`src/rtl/riscv_pkg.sv`:
```
// Shared RISC-V core definitions: register-address width, architectural
// register count and the register-address type.
package riscv_pkg;

  localparam int unsigned REG_ADDR_W = 5;
  localparam int unsigned NUM_REGS   = 32;

  typedef logic [REG_ADDR_W-1:0] reg_addr_t;

endpackage

```
`src/rtl/sb_busy_table.sv`:
```
// Pending-write bitmap for the register scoreboard.
//   clk, rst              : clock, asynchronous active-high reset
//   flush                 : clear every busy bit next cycle (overrides set/clear)
//   clr_en / clr_addr     : clear one bit (write-back)
//   set_en / set_addr     : set one bit (issue); set wins over clear on same addr
//   rd_a_addr / rd_b_addr : two read ports (source operands)
//   rd_a_busy / rd_b_busy : busy bit at the read addresses
//   busy_vec              : full bitmap, bit 0 always 0
module sb_busy_table
  import riscv_pkg::*;
#(
  parameter int unsigned NUM_REGS = riscv_pkg::NUM_REGS
) (
  input  logic                clk,
  input  logic                rst,
  input  logic                flush,
  input  logic                clr_en,
  input  reg_addr_t           clr_addr,
  input  logic                set_en,
  input  reg_addr_t           set_addr,
  input  reg_addr_t           rd_a_addr,
  input  reg_addr_t           rd_b_addr,
  output logic                rd_a_busy,
  output logic                rd_b_busy,
  output logic [NUM_REGS-1:0] busy_vec
);

  logic [NUM_REGS-1:0] busy_q;
  logic [NUM_REGS-1:0] busy_d;

  always_comb begin
    busy_d = busy_q;
    if (clr_en) begin
      busy_d[clr_addr] = 1'b0;
    end
    if (set_en) begin
      busy_d[set_addr] = 1'b1;
    end
    if (flush) begin
      busy_d = '0;
    end
    // x0 is never tracked.
    busy_d[0] = 1'b0;
  end

  always_ff @(posedge clk or posedge rst) begin
    if (rst) begin
      busy_q <= '0;
    end else begin
      busy_q <= busy_d;
    end
  end

  assign rd_a_busy = busy_q[rd_a_addr];
  assign rd_b_busy = busy_q[rd_b_addr];
  assign busy_vec  = busy_q;

endmodule

```
`src/rtl/reg_scoreboard.sv`:
```
// Register scoreboard for long-latency results. Marks a destination busy when
// a long op issues, releases it on write-back, and stalls decode on RAW/WAW
// hazards or when the outstanding-operation limit is reached.
// Ports:
//   clk, rst                : clock, asynchronous active-high reset
//   id_valid, id_rs1/2, id_rd, id_regwrite, id_long : decode instruction
//   wb_valid, wb_rd         : long-latency write-back
//   flush                   : abort all in-flight long ops
//   stall                   : combinational decode hold
//   busy_vec, outstanding, full, err : scoreboard status
// Build option: SCOREBOARD_WB_BYPASS_EN lets a same-cycle write-back release
// hazards and the full condition (value supplied by the WB forwarding path).
module reg_scoreboard
  import riscv_pkg::*;
#(
  parameter int unsigned NUM_REGS        = riscv_pkg::NUM_REGS,
  parameter int unsigned MAX_OUTSTANDING = 4,
  parameter int unsigned CNT_W           = $clog2(MAX_OUTSTANDING + 1)
) (
  input  logic                clk,
  input  logic                rst,
  input  logic                id_valid,
  input  reg_addr_t           id_rs1,
  input  reg_addr_t           id_rs2,
  input  reg_addr_t           id_rd,
  input  logic                id_regwrite,
  input  logic                id_long,
  input  logic                wb_valid,
  input  reg_addr_t           wb_rd,
  input  logic                flush,
  output logic                stall,
  output logic [NUM_REGS-1:0] busy_vec,
  output logic [CNT_W-1:0]    outstanding,
  output logic                full,
  output logic                err
);

`ifdef SCOREBOARD_WB_BYPASS_EN
  localparam logic Byp = 1'b1;
`else
  localparam logic Byp = 1'b0;
`endif

  localparam logic [CNT_W-1:0] CntMax = CNT_W'(MAX_OUTSTANDING);

  logic [CNT_W-1:0] cnt_q, cnt_d;
  logic             err_q, err_d;

  logic rs1_busy, rs2_busy, rd_busy, wb_busy;
  logic wb_byp;
  logic hz_rs1, hz_rs2, hz_rd, hz_full;
  logic issue, release_op;

  sb_busy_table #(
    .NUM_REGS (NUM_REGS)
  ) u_busy_table (
    .clk       (clk),
    .rst       (rst),
    .flush     (flush),
    .clr_en    (wb_valid && !flush),
    .clr_addr  (wb_rd),
    .set_en    (issue && !flush),
    .set_addr  (id_rd),
    .rd_a_addr (id_rs1),
    .rd_b_addr (id_rs2),
    .rd_a_busy (rs1_busy),
    .rd_b_busy (rs2_busy),
    .busy_vec  (busy_vec)
  );

  assign rd_busy = busy_vec[id_rd];
  assign wb_busy = busy_vec[wb_rd];
  assign wb_byp  = Byp && wb_valid;

  always_comb begin
    hz_rs1  = (id_rs1 != '0) && rs1_busy && !(wb_byp && (wb_rd == id_rs1));
    hz_rs2  = (id_rs2 != '0) && rs2_busy && !(wb_byp && (wb_rd == id_rs2));
    hz_rd   = (id_rd != '0) && rd_busy && !(wb_byp && (wb_rd == id_rd));
    hz_full = id_long && full && !wb_byp;
    stall   = id_valid && (hz_rs1 || hz_rs2 || (id_regwrite && hz_rd) || hz_full);
    issue   = id_valid && !stall && id_regwrite && id_long && (id_rd != '0);
  end

  // Bit 0 of the bitmap is never set, so wb_busy already excludes x0.
  assign release_op = wb_valid && wb_busy;

  // A bad write-back (not busy, or x0) contributes nothing to the count; an
  // issue in the same cycle still counts so the count tracks the bitmap.
  always_comb begin
    cnt_d = cnt_q;
    if (flush) begin
      cnt_d = '0;
    end else if (issue && !release_op) begin
      if (cnt_q != CntMax) cnt_d = cnt_q + 1'b1;
    end else if (!issue && release_op) begin
      if (cnt_q != '0) cnt_d = cnt_q - 1'b1;
    end
  end

  always_comb begin
    err_d = err_q;
    if (wb_valid && (!wb_busy || (wb_rd == '0))) begin
      err_d = 1'b1;
    end
  end

  always_ff @(posedge clk or posedge rst) begin
    if (rst) begin
      cnt_q <= '0;
      err_q <= 1'b0;
    end else begin
      cnt_q <= cnt_d;
      err_q <= err_d;
    end
  end

  assign outstanding = cnt_q;
  assign full        = (cnt_q == CntMax);
  assign err         = err_q;

endmodule

```
`config.mk`:
```
export PLATFORM = ihp-sg13g2
export DESIGN_NAME = reg_scoreboard
export DESIGN_NICKNAME = d
export VERILOG_FILES = /design/src/rtl/riscv_pkg.sv /design/src/rtl/sb_busy_table.sv /design/src/rtl/reg_scoreboard.sv
export SDC_FILE = /design/constraint.sdc
export NUM_CORES = 1
export LEC_CHECK = 0
export CORE_MARGIN = 20
export CORE_UTILIZATION = 58
export DETAILED_ROUTE_END_ITERATION = 12
export DONT_BUFFER_PORTS = 1
export GPL_TIMING_DRIVEN = 0
export PLACE_DENSITY = 0.78
export SLEW_MARGIN = 20
export SYNTH_ARGS = -nofsm -noshare
export SYNTH_HDL_FRONTEND = slang
export SYNTH_HIERARCHICAL = 1
export SYNTH_SLANG_ARGS = --single-unit
```
`constraint.sdc`:
```
create_clock -name clk -period 1.7 [get_ports clk]
set_input_delay 0.255 -clock clk [delete_from_list [all_inputs] [get_ports clk]]
set_output_delay 0.255 -clock clk [all_outputs]
set_load 0.01 [all_outputs]
```
* Word-level counts from Yosys, hierarchy flattened
Cells that the tools add are included.
** Operators by class
- Bitwise logic cells :: 3
- Magnitude comparators :: 6
- Eq/ne operators :: 3
- Divide/modulo/power cells :: 0
- Mux-type cells :: 20
- Reductions and logical operators :: 35
- Multipliers :: 0
- Add/subtract/negate cells :: 2
- Shift operators :: 0
** Operator list (count)
- $mux 32 :: 3
- $and 32x32->32 :: 1
- $not 32->32 :: 1
- $or 32x32->32 :: 1
- $lt 5x6->1 const B :: 4
- $bmux 1 s5 :: 4
- $logic_and 1x1->1 :: 18
- $mux 3 :: 5
- $reduce_bool 5->1 :: 3
- $demux 1 s5 :: 2
- $ge 5x1->1 const B :: 2
- $reduce_bool 3->1 :: 3
- $mux 1 :: 6
- $logic_not 1->1 :: 5
- $logic_not 5->1 :: 1
- $logic_or 1x1->1 :: 4
- $add 3x1->3 const B :: 1
- $eq 3x3->1 const B :: 1
- $ne 3x2->1 const B :: 1
- $ne 3x3->1 const B :: 1
- $reduce_and 3->1 :: 1
- $sub 3x1->3 const B :: 1
** Storage, ports and cells
- Latch bits :: 0
- Bits in registers :: 35
- ROM bits :: 0
- Output and inout port bits :: 38
- Bits of input ports :: 27
- Memories :: 0
- Memory bits (writable) :: 0
- Logic and storage cells :: 72

* Longest topological paths before layout
Gate-level depths: netlist (run 1).
- Depth in word-level cells :: 17
- Depth in mapped cells :: 13
- Depth with buffers taken out :: 11

* By module
Netlist (run 1), hierarchy kept.
** By module, submodules not included
- sb_busy_table :: times used 1, area an instance 3681.4 µm², cells each 217, seq. area each 1518.7 µm²
- reg_scoreboard :: times used 1, area an instance 1810.8 µm², cells each 101, seq. area each 196.0 µm²

* Worst setup path after synthesis (run 1)
No wires, ideal clock.
- Path type :: in2reg
- Start point :: in id_rs2[0]
- End point :: reg u_busy_table.busy_q[17] (netlist: u_busy_table/busy_vec[17])
- Required time :: 1.574 ns
- Stages on the path :: 13
- Slack :: -0.162 ns
- Library setup time :: 0.126 ns
- Path buffers :: 2
- Data arrival time :: 1.736 ns
- Cells stage by stage :: buf_4 mux4_1 mux2_1 nand3b_1 nand4_1 o21ai_1 nand4_1 nor3_1 nor2b_1 and2_1 buf_1 nand2_1 a21oi_1
** Between the ends
- Longest elaborated chain between the ends :: 15
- Elaborated cells between the ends (all ways) :: 16
- Classes of those cells :: mux: 4; reduce/logical: 12
** Ends and longest elaborated chain
- from (decl) :: RTL line reg_scoreboard.sv:24 : input reg_addr_t id_rs2,
- $bmux 1 s5 :: RTL line sb_busy_table.sv:55 : assign rd_b_busy = busy_q[rd_b_addr];
- $mux 1 (not written as such) :: RTL line sb_busy_table.sv:55
- net rs2_busy :: RTL line reg_scoreboard.sv:49 : logic rs1_busy, rs2_busy, rd_busy, wb_busy;
- $logic_and 1x1->1 :: RTL line reg_scoreboard.sv:77 : hz_rs2 = (id_rs2 != '0) && rs2_busy && !(wb_byp && (wb_rd == id_rs2));
- $logic_or 1x1->1 (3 in a row) :: RTL line reg_scoreboard.sv:80 : stall = id_valid && (hz_rs1 || hz_rs2 || (id_regwrite && hz_rd) || hz_full);
- $logic_and 1x1->1 :: RTL line reg_scoreboard.sv:80
- $logic_not 1->1 :: RTL line reg_scoreboard.sv:81 : issue = id_valid && !stall && id_regwrite && id_long && (id_rd != '0);
- $logic_and 1x1->1 (4 in a row) :: RTL line reg_scoreboard.sv:81
- $logic_and 1x1->1 :: RTL line reg_scoreboard.sv:62 : .set_en (issue && !flush),
- $mux 32 :: RTL line sb_busy_table.sv:36 : if (set_en) begin
- $mux 32 :: RTL line sb_busy_table.sv:39 : if (flush) begin
- net u_busy_table.busy_d[17] :: RTL line sb_busy_table.sv:29 : logic [NUM_REGS-1:0] busy_d;
- to (signal assigned) :: RTL line sb_busy_table.sv:50 : busy_q <= busy_d;
- to (decl) :: RTL line sb_busy_table.sv:28 : logic [NUM_REGS-1:0] busy_q;
The timed path passes the listed nets, and every way through them passes these cells. The select of a mux whose other input is x is not followed.
A chain may end at the register's enable or synchronous reset.

* Worst setup path in the final report (run 1)
- Start point :: reg u_busy_table.busy_q[1] (netlist: u_busy_table/busy_vec[1])
- End point :: reg u_busy_table.busy_q[2] (netlist: u_busy_table/busy_vec[2])
** Between the ends
- Longest elaborated chain between the ends :: 15
- Elaborated cells between the ends (all ways) :: 22
- Classes of those cells :: mux: 8; reduce/logical: 14
** Ends and longest elaborated chain (RTL line)
- $bmux 1 s5 :: sb_busy_table.sv:55
- $mux 1 (not written as such) :: sb_busy_table.sv:55
- net rs2_busy :: reg_scoreboard.sv:49
- $logic_and 1x1->1 :: reg_scoreboard.sv:77
- $logic_or 1x1->1 (3 in a row) :: reg_scoreboard.sv:80
- $logic_and 1x1->1 :: reg_scoreboard.sv:80
- $logic_not 1->1 :: reg_scoreboard.sv:81
- $logic_and 1x1->1 (4 in a row) :: reg_scoreboard.sv:81
- $logic_and 1x1->1 :: reg_scoreboard.sv:62
- $mux 32 :: sb_busy_table.sv:36
- $mux 32 :: sb_busy_table.sv:39
- net u_busy_table.busy_d[2] :: sb_busy_table.sv:29
The timed path passes the listed nets, and every way through them passes these cells. The select of a mux whose other input is x is not followed.

==> results of run 1 <==
## layout by cell type, fill, tap and decap left out, types with 2 or more instances in the layout
cell type,instances
buf_16,5
nand2b_1,3
nor3_2,2
buf_8,6
a21oi_1,9
nor2_2,2
a21o_1,2
nand3b_1,6
inv_1,15
or4_1,5
nor2b_2,2
nand4_1,8
a221oi_1,3
dfrbpq_1,9
and2_1,3
mux2_2,8
nand3_1,11
dfrbpq_2,26
nand2_2,31
buf_1,27
nand2_1,11
mux2_1,26
buf_4,15
nor3_1,6
nor2_1,6
buf_2,2
nor2b_1,10
a21oi_2,26
nor4_1,2
mux4_1,26
o21ai_1,36
## registers in the layout, indices dropped and copies added, names as in the netlist
name / count
outstanding: 3
err: 1
u_busy_table/busy_vec: 31
## per-layer routing
metal   vias up  wire length, um  GRT usage
Metal5        -               39          0
Metal4        6             1060    0.00813
Metal3      173             5890      0.144
Metal2     1370             6850      0.255
Metal1     1316                -          -
## power by group through the flow
| stage | sequential, W | combinational, W | clock [W] |
|---|---|---|---|
| 2_1_floorplan | 0.00113 | 0.000184 | 0 |
| 3_3_place_gp | 0.00113 | 0.000206 | 0 |
| 3_5_place_dp | 0.00113 | 0.000215 | 0 |
| 4_1_cts | 0.00112 | 0.000225 | 0.000407 |
| 5_1_grt | 0.00112 | 0.000242 | 0.000437 |
| 6_report | 0.00112 | 0.000233 | 0.000405 |
## worst paths after layout
path                                                    startpoint                                  end
worst max-delay path            u_busy_table/busy_vec[1]$_DFF_PP0_   u_busy_table/busy_vec[2]$_DFF_PP0_
worst min-delay path                                         flush  u_busy_table/busy_vec[31]$_DFF_PP0_
worst max register to register  u_busy_table/busy_vec[1]$_DFF_PP0_   u_busy_table/busy_vec[2]$_DFF_PP0_
worst min register to register                     err$_DFFE_PP0P_                      err$_DFFE_PP0P_
max in group asynchronous                                      rst   u_busy_table/busy_vec[7]$_DFF_PP0_
min in group asynchronous                                      rst                      err$_DFFE_PP0P_
## cells by family after synthesis
group           count (synthesis)
compound gates                 76
flops                          35
mux                            60
simple gates                  114
other cells                     1
buf+inv                        32
## cells in the mapped netlist
library cell  number  area [sq um]
nand2_1           41           298
nand2b_2           1          14.5
buf_4              5          72.6
nand3_1           11          99.8
dfrbpq_1          35          1710
nand4_1            8          87.1
mux2_1            26           472
a21oi_1           35           318
buf_2              1          9.07
tielo              1          7.26
mux2_2             8           160
inv_2              1          7.26
nor2b_1           11          99.8
nor3_1             8          72.6
or2_1              1          9.07
a221oi_1           3          43.5
and3_1             1          12.7
inv_1             10          54.4
a21o_1             2          25.4
nand3b_1           6          76.2
nand2_2            1          10.9
nor2_1             8          58.1
mux4_1            26           991
and2_1             3          27.2
buf_8              2          47.2
and4_1             1          14.5
buf_16             3           136
and2_2             1          10.9
nand2b_1           3          27.2
buf_1             10          72.6
o21ai_1           36           327
nor2b_2            1          12.7
or4_1              5          72.6
nor4_1             3          32.7
## layout make-up
type | count | area [sq um]
Clock inverter | 5 | 27.2
Sequential cell | 35 | 1760
Buffer | 21 | 423
Inverter | 11 | 61.7
Clock buffer | 9 | 131
Fill cell | 423 | 2850
Multi-Input combinational cell | 250 | 3660
Timing Repair Buffer | 25 | 247
Tie cell | 1 | 7.26
## per-stage QoR
stage / instance area, sq um / worst slack (ns) / total power [W] / setup TNS, ns
finish: 6320 / -0.222 / 0.00176 / -5.05
global route: 6320 / -0.343 / 0.00180 / -9.77
CTS: 6150 / -0.156 / 0.00175 / -4.00
detailed placement: 5680 / -0.622 / 0.00134 / -17.70
global placement: 5580 / -0.353 / 0.00133 / -9.03
floorplan: 5580 / -0.0476 / 0.00131 / -0.623
## worst max-delay path, stage by stage (launching register included)
cell and delay [ns]:
dfrbpq_1 0.26, mux2_1 0.15, mux4_1 0.20, nand3b_1 0.05
nand4_1 0.10, o21ai_1 0.08, nand4_1 0.18, nor3_2 0.21
buf_1 0.13, nand2_2 0.06, nor2_2 0.11, buf_8 0.12
nand2_2 0.06, a21oi_2 0.08
## timing repair
item / CTS / global route
gates resized for setup: 63 / 29
endpoints found under the setup margin: 35 / 35
pin swaps: 12 / 8
setup buffers: 11 / 5
==> results_dict.tcl, run 1 <==
set metrics [dict create \
    drv_fanout 0 \
    die_x_um 137 \
    critPathKind "flop to flop" \
    cts_tree "done" \
    synth_compound_area_frac 0.130 \
    skew_ns 0.00526 \
    wire_per_inst_um 38.8 \
    reg2reg_depth 13 \
    max-cap-violations 0 \
    holdPathStages 1 \
    drive_above_1_share 0.361 \
    synth_fp_nets 345 \
    areaGrowthSynthToFinish_pct 15.0 \
    drtPass1Iterations 5 \
    first_global_vias 2687 \
    tightestPinTransition_ns 0.396 \
    port_buffers 0 \
    setup_viol 32 \
    io_pins 65 \
    drt_wl_total_mm 13.8 \
    netlist_instances 318 \
    rows 25 \
    via_count 2865 \
    max_freq_ghz 0.520 \
    hp-class "input pin to flop" \
    antenna_found_initial 0 \
    switching_share 0.173 \
    drc 0 \
    p_per_area_nw_per_um2 278 \
    hpwl_mm 10.4 \
    power.switching_w 0.000303 \
    ys_seq_area_frac 0.312 \
    hold_viol 0 \
    cp_max_fo 6 \
    max-vdd-ir-drop_mv 6.04 \
    ant_nets 0 \
    ys_ff_latch 35 \
    die_h_um 137 \
    maxSlewViolCount 0 \
    ctsHoldBuffers 0 \
    whs_ns 0.0789 \
    clk_latency_ns 0.23 \
    grt_max_degree 11 \
    start_util 0.599 \
    cp_data_required_time_ns 1.79 \
    rsz0062_at_grt "yes" \
    core_area_sq_um 9160 \
    synth_simple_gate_area_frac 0.189 \
    viasPerCell 8.03 \
    grt_pass1_wl_mm 20.6 \
    p_int_w 0.00145 \
    slew_headroom 0.842 \
    synth_comb_area_leader "multiplexers" \
    cp_data_arrival_time_ns 2.02 \
    synthMuxAreaShare 0.295 \
    gp_routability_congestion 0.535 \
    dr.first_iter.drc_count 301 \
    grt_overflow 0 \
    final_nets 381 \
    dp_cells 331 \
    synth-xor-area-share 0 \
    diodes 0 \
    syn_avg_cell_area_sq_um 17.3 \
    die-area_sq_um 18900 \
    clock_sinks 35 \
    fin_crit_ns 1.92 \
    yosys_warnings 4 \
    worst_setup_path_end_kind "flop" \
    numCtsBuffers 9 \
    num_tap_cells 0 \
    setup_ws_ns -0.222 \
    ff2ff_setup_slack_ns -0.22 \
    cts.path.max_buffers 2 \
    violations "negative setup slack" \
    synthDistinctLibCells 34 \
    startpoint_type "flop" \
    path_clk_slew_ns 0.04 \
    syn_area_sq_um 5490 \
    root_buffer "buf_4" \
    htreeDepth 3 \
    pwr-share-seq 0.637 \
    grtUsageTotal 0.0977 \
    final_util 0.689 \
    clkPwrFrac 0.231 \
    pwr-share-comb 0.133 \
    period_share 1.13 \
    status "complete, but fails checks" \
    final_cells 357 \
    p_leak_nw 221 \
]
No activity file was read; power rests on OpenSTA's default activity.
==> inputs of run 2 (changes only) <==
--- a/config.mk
+++ b/config.mk
@@ -5,13 +5,14 @@
 export SDC_FILE = /design/constraint.sdc
 export NUM_CORES = 1
 export LEC_CHECK = 0
-export CORE_MARGIN = 20
+export ABC_CLOCK_PERIOD_IN_PS = 1700
+export CORE_MARGIN = 24
 export CORE_UTILIZATION = 58
 export DETAILED_ROUTE_END_ITERATION = 12
 export DONT_BUFFER_PORTS = 1
 export GPL_TIMING_DRIVEN = 0
 export PLACE_DENSITY = 0.78
-export SLEW_MARGIN = 20
+export SLEW_MARGIN = 30
 export SYNTH_ARGS = -nofsm -noshare
 export SYNTH_HDL_FRONTEND = slang
 export SYNTH_HIERARCHICAL = 1
==> results_dict.tcl, run 2 (synthesized netlist as in run 1, its figures left out) <==
set metrics [dict create \
    status "complete, but fails checks" \
    violations "negative setup slack" \
    critical-path-slowest-cell "dfrbpq_2" \
    clock_sinks 35 \
    start_util 0.599 \
    setup_viol 34 \
    path_cells "mux4_1, nand4_1, and4_1, nand4_1, o21ai_1, nand4_1, nor3_2, buf_2, nand2_2, nor2_2, buf_8, nand2_1, a21oi_1" \
    critPathKind "flop to flop" \
    p_per_area_nw_per_um2 284 \
    skew_ns 0.00796 \
    first_global_vias 2850 \
    num_tap_cells 0 \
    die_x_um 145 \
    viasPerCell 8.11 \
    switching_share 0.177 \
    gp_routability_congestion 0.538 \
    path_clk_slew_ns 0.04 \
    setup_ws_ns -0.189 \
    drc 0 \
    r2r_start "u_busy_table/busy_vec[11]$_DFF_PP0_" \
    fin_crit_ns 1.89 \
    cp_num_buf_inv 2 \
    numCtsBuffers 9 \
    whs_ns 0.0797 \
    rows 25 \
    wire_per_inst_um 40.7 \
    cp_max_fo 6 \
    drt-metal2-wl_mm 7.09 \
    drv_fanout 0 \
    critical_path.max_stage_delay_ns 0.24 \
    drtPass1Iterations 4 \
    power_w 0.00177 \
    core_area_sq_um 9160 \
    pwr-share-seq 0.633 \
    cts.path.max_buffers 2 \
    clkPwrFrac 0.235 \
    period_share 1.11 \
    p_leak_nw 225 \
    grt_max_degree 11 \
    pwr-share-comb 0.132 \
    power.switching_w 0.000313 \
    cp_data_arrival_time_ns 1.99 \
    dr.max_layer_used "Metal5" \
    cp_data_required_time_ns 1.80 \
    areaGrowthSynthToFinish_pct 13.2 \
    max_freq_ghz 0.529 \
    grtUsageTotal 0.0912 \
    diodes 0 \
    drive_above_1_share 0.318 \
    io_pins 65 \
    via_count 2880 \
    cp_top_family "simple AND/OR/NAND/NOR gates" \
    max-cap-violations 0 \
    maxSlewViolCount 0 \
    tightestPinTransition_ns 0.392 \
    die_h_um 145 \
    startpoint_type "flop" \
    hold_viol 0 \
    clk_latency_ns 0.23 \
    cts_tree "done" \
    grt_pass1_wl_mm 21.4 \
    startpoint "u_busy_table/busy_vec[11]$_DFF_PP0_" \
    slew_headroom 0.844 \
    ant_nets 0 \
    htreeDepth 3 \
    fin_setup_tns_ns -4.64 \
    antenna_found_initial 0 \
    port_buffers 0 \
    hpwl_mm 10.8 \
    final_cell_mix "o21ai_1 (36), nand2_2 (28), mux4_1 (26), mux2_1 (26)" \
    min_from "flush" \
    final_common_cell "o21ai_1" \
    rsz0062_at_grt "yes" \
    worst_setup_path_end_kind "flop" \
    root_buffer "buf_4" \
    hp-class "input pin to flop" \
    largest_register_ffs 31 \
    crit_path_frequent_cell "nand4_1" \
    wl_metal4_um 955 \
    max-vdd-ir-drop_mv 2.80 \
    p_int_w 0.00145 \
    final_nets 379 \
    wl_metal3_mm 6.36 \
    drt_wl_total_mm 14.4 \
    die-area_sq_um 21100 \
    grt_overflow 0 \
    dr.first_iter.drc_count 268 \
]
-- run 2: timing repair --
| item | 4_1_cts | 5_1_grt |
|---|---|---|
| pin swaps | 9 | 4 |
| setup buffers | 7 | 3 |
| hold buffers | 0 | 0 |
| hold endpoints to repair | 0 | 0 |
| gates resized for setup | 54 | 22 |
| endpoints found under the setup margin | 35 | 35 |
-- run 2: cell type report --
cell class	instances	area [sq um]
plain buffers	21	423
clock buffers	9	131
clock inverters	5	27.2
fillers	433	2940
inverters	11	61.7
multi-input cells	250	3580
flip-flops and latches	35	1760
tie cells	1	7.26
repair buffers	23	236
-- run 2: final timing paths --
path | to | slack (ns) | depth (start not counted)
max | u_busy_table/busy_vec[18]$_DFF_PP0_ | -0.19 | 13
min in group asynchronous | outstanding[0]$_DFFE_PP0P_ | 0.23 | 1
max reg2reg | u_busy_table/busy_vec[18]$_DFF_PP0_ | -0.19 | 13
max in group asynchronous | u_busy_table/busy_vec[6]$_DFF_PP0_ | 0.78 | 4
min reg2reg | err$_DFFE_PP0P_ | 0.34 | 1
min | u_busy_table/busy_vec[31]$_DFF_PP0_ | 0.08 | 1
-- run 2: routing by layer --
layer	global-route usage	up-vias
Metal1	-	1313
Metal2	0.228	1406
Metal3	0.140	155
Metal4	0.00752	6
Metal5	0	-
-- run 2: power by group through the flow --
stage,Clock [W],Sequential [W],Combinational [W]
6_report,0.000415,0.00112,0.000233
2_1_floorplan,0,0.00113,0.000184
3_3_place_gp,0,0.00113,0.000206
3_5_place_dp,0,0.00113,0.000217
4_1_cts,0.000412,0.00112,0.000225
5_1_grt,0.000457,0.00112,0.000243
-- run 2: per-stage QoR --
| step | cell area, sq um | util | setup slack, ns | cells |
|---|---|---|---|---|
| after floorplan | 5580 | - | -0.0476 | 318 |
| after global placement | 5580 | 0.609 | -0.356 | 318 |
| after detailed placement | 5680 | 0.619 | -0.643 | 331 |
| after CTS | 6090 | 0.665 | -0.142 | 352 |
| after global routing | 6220 | 0.679 | -0.338 | 355 |
| final | 6220 | 0.679 | -0.189 | 355 |
==> inputs of run 3 (changes only) <==
--- a/config.mk
+++ b/config.mk
@@ -5,13 +5,14 @@
 export SDC_FILE = /design/constraint.sdc
 export NUM_CORES = 1
 export LEC_CHECK = 0
+export ABC_AREA = 1
 export ABC_CLOCK_PERIOD_IN_PS = 1700
 export CORE_MARGIN = 24
-export CORE_UTILIZATION = 58
+export CORE_UTILIZATION = 59
 export DETAILED_ROUTE_END_ITERATION = 12
 export DONT_BUFFER_PORTS = 1
 export GPL_TIMING_DRIVEN = 0
-export PLACE_DENSITY = 0.78
+export PLACE_DENSITY = 0.79
 export SLEW_MARGIN = 30
 export SYNTH_ARGS = -nofsm -noshare
 export SYNTH_HDL_FRONTEND = slang
==> results_dict.tcl, run 3 <==
set metrics [dict create \
    wire_per_inst_um 29.0 \
    grt_pass1_wl_mm 26.8 \
    grtUsageTotal 0.102 \
    die_h_um 152 \
    root_buffer "buf_4" \
    max-cap-violations 0 \
    netlist.area_leader.share 0.271 \
    slew_headroom 0.827 \
    period_share 1.10 \
    cp_max_fo 8 \
    hold_viol 0 \
    tightestPinTransition_ns 0.434 \
    cp_num_buf_inv 2 \
    critical-path-slowest-cell "dfrbpq_2" \
    num_tap_cells 0 \
    synth-main-ff-cell "dfrbpq_1" \
    yosysMostFrequentCell "nand2_1" \
    port_buffers 0 \
    final_common_cell "nand2_1" \
    fillers 522 \
    place_area_sq_um 6500 \
    status "complete, but fails checks" \
    ys_seq_area_frac 0.271 \
    areaGrowthSynthToFinish_pct 12.9 \
    ys_ff_latch 35 \
    rsz0062_at_grt "yes" \
    dr.first_iter.drc_count 466 \
    synth_fp_nets 591 \
    startpoint_type "flop" \
    critPathKind "flop to flop" \
    drt_wl_total_mm 17.7 \
    p_per_area_nw_per_um2 262 \
    crit_path_frequent_cell "nand2_1" \
    final_cells 611 \
    max_freq_ghz 0.533 \
    cp_data_required_time_ns 1.79 \
    setup_viol 35 \
    rows 26 \
    skew_ns 0.00638 \
    die-area_sq_um 23000 \
    critical_path.max_stage_delay_ns 0.25 \
    first_global_vias 3806 \
    start_util 0.623 \
    cp_data_arrival_time_ns 1.97 \
    synth_top_cell_by_area "dfrbpq_1" \
    hp-class "input pin to flop" \
    finalInstanceArea_sq_um 7140 \
    violations "negative setup slack" \
    final_cell_mix "nand2_1 (137), nand3_1 (84), inv_1 (57)" \
    power_w 0.00187 \
    p_leak_nw 227 \
    whs_ns 0.0795 \
    setup_ws_ns -0.175 \
    clk_latency_ns 0.22 \
    gp_routability_congestion 0.495 \
    via_count 4142 \
    io_pins 65 \
    synthTopCellsByCount "nand2_1 (167), nand3_1 (84), inv_1 (56), a21oi_1 (45), o21ai_1 (41)" \
    maxSlewViolCount 0 \
    viasPerCell 6.78 \
    die_x_um 152 \
    cp_top_family "simple AND/OR/NAND/NOR gates" \
    drv_fanout 0 \
    grt_max_degree 11 \
    numCtsBuffers 9 \
    place_ws_ns -0.616 \
    core_area_sq_um 10100 \
    clock_sinks 35 \
    path_clk_slew_ns 0.04 \
    final_nets 635 \
    yosys_warnings 4 \
    syn_area_sq_um 6320 \
    cts_tree "done" \
    ctsHoldBuffers 0 \
    diodes 0 \
    cts.path.max_buffers 2 \
    largest_register_ffs 31 \
    dp_cells 588 \
    max-vdd-ir-drop_mv 5.14 \
    hpwl_mm 13.5 \
    synthTopCellsByArea "dfrbpq_1 (27%), nand2_1 (19%), nand3_1 (12%)" \
    path_cells "nand2_2, nand3_1, nand3_1, nand2_1, nand2_1, nand2_1, nand2_1, nand2_1, a22oi_1, and2_1, nand3_1, nor2_2, inv_4, nor3_2, buf_8, a22oi_1, nor2_1" \
    drc 0 \
    syn_avg_cell_area_sq_um 11.2 \
    synthDistinctLibCells 30 \
    netlist_instances 564 \
    drtPass1Iterations 7 \
    antenna_found_initial 0 \
    worst_setup_path_end_kind "flop" \
    grt_overflow 0 \
    htreeDepth 3 \
    fin_crit_ns 1.88 \
    ant_nets 0 \
    drive_above_1_share 0.280 \
]
run 3: layout make-up:
cell class              instances  area, sq um  share of cell area
repair buffers                 33          314              0.0440
clock inverters                 5         27.2             0.00381
clock buffers                   9          131              0.0183
tie cells                       1         7.26             0.00102
flip-flops and latches         35         1770               0.248
multi-input cells             435         3980               0.558
inverters                      72          457              0.0641
plain buffers                  21          448              0.0628
run 3: kinds of logic (layout without fill, tap and decap cells):
family,Yosys count,count (layout),synth area share
simple gates,342,342,0.450
compound gates,93,93,0.136
buf+inv,93,140,0.142
flops,35,35,0.271
other cells,1,1,0.00115
run 3: power by group:
group          total (W)  switching, W  internal, W
Sequential       0.00114     0.0000159      0.00113
Clock           0.000397      0.000195     0.000202
Combinational   0.000328      0.000189     0.000139
run 3: layer usage:
layer / vias to the layer above / global-route usage / routed length (um)
Metal3: 260 / 0.161 / 7820
Metal1: 1951 / - / -
Metal5: - / 0 / 45
Metal4: 6 / 0.00483 / 1530
Metal2: 1925 / 0.251 / 8330
run 3: repair_timing:
item                       4_1_cts  5_1_grt
pin swaps                       39       21
setup endpoints to repair       35       35
setup buffers                    9        2
resized for setup               80       25
run 3: worst register-to-register path, stage by stage (launching register included):
cell	delay [ns]
dfrbpq_2	0.25
nand2_2	0.05
nand3_1	0.08
nand3_1	0.05
nand2_1	0.07
nand2_1	0.05
nand2_1	0.08
nand2_1	0.05
nand2_1	0.05
a22oi_1	0.16
and2_1	0.14
nand3_1	0.15
nor2_2	0.12
inv_4	0.06
nor3_2	0.12
buf_8	0.11
a22oi_1	0.09
nor2_1	0.07
run 3: stage by stage:
step | setup TNS, ns | utilization
after floorplan | 0 | -
after global placement | -10.88 | 0.623
after detailed placement | -18.99 | 0.640
after CTS | -2.84 | 0.694
after global routing | -9.79 | 0.704
final | -4.57 | 0.704
run 3: path summary, 6_finish.rpt:
kind                                                     start  cells past startpoint  slack, ns                                   to
setup / recovery           u_busy_table/busy_vec[17]$_DFF_PP0_                     17      -0.18  u_busy_table/busy_vec[13]$_DFF_PP0_
hold / removal                                           flush                      1       0.08  u_busy_table/busy_vec[31]$_DFF_PP0_
setup reg to reg           u_busy_table/busy_vec[17]$_DFF_PP0_                     17      -0.18  u_busy_table/busy_vec[13]$_DFF_PP0_
hold reg to reg                                err$_DFFE_PP0P_                      1       0.34                      err$_DFFE_PP0P_
max in group asynchronous                                  rst                      4       0.79  u_busy_table/busy_vec[26]$_DFF_PP0_
min in group asynchronous                                  rst                      1       0.23                      err$_DFFE_PP0P_
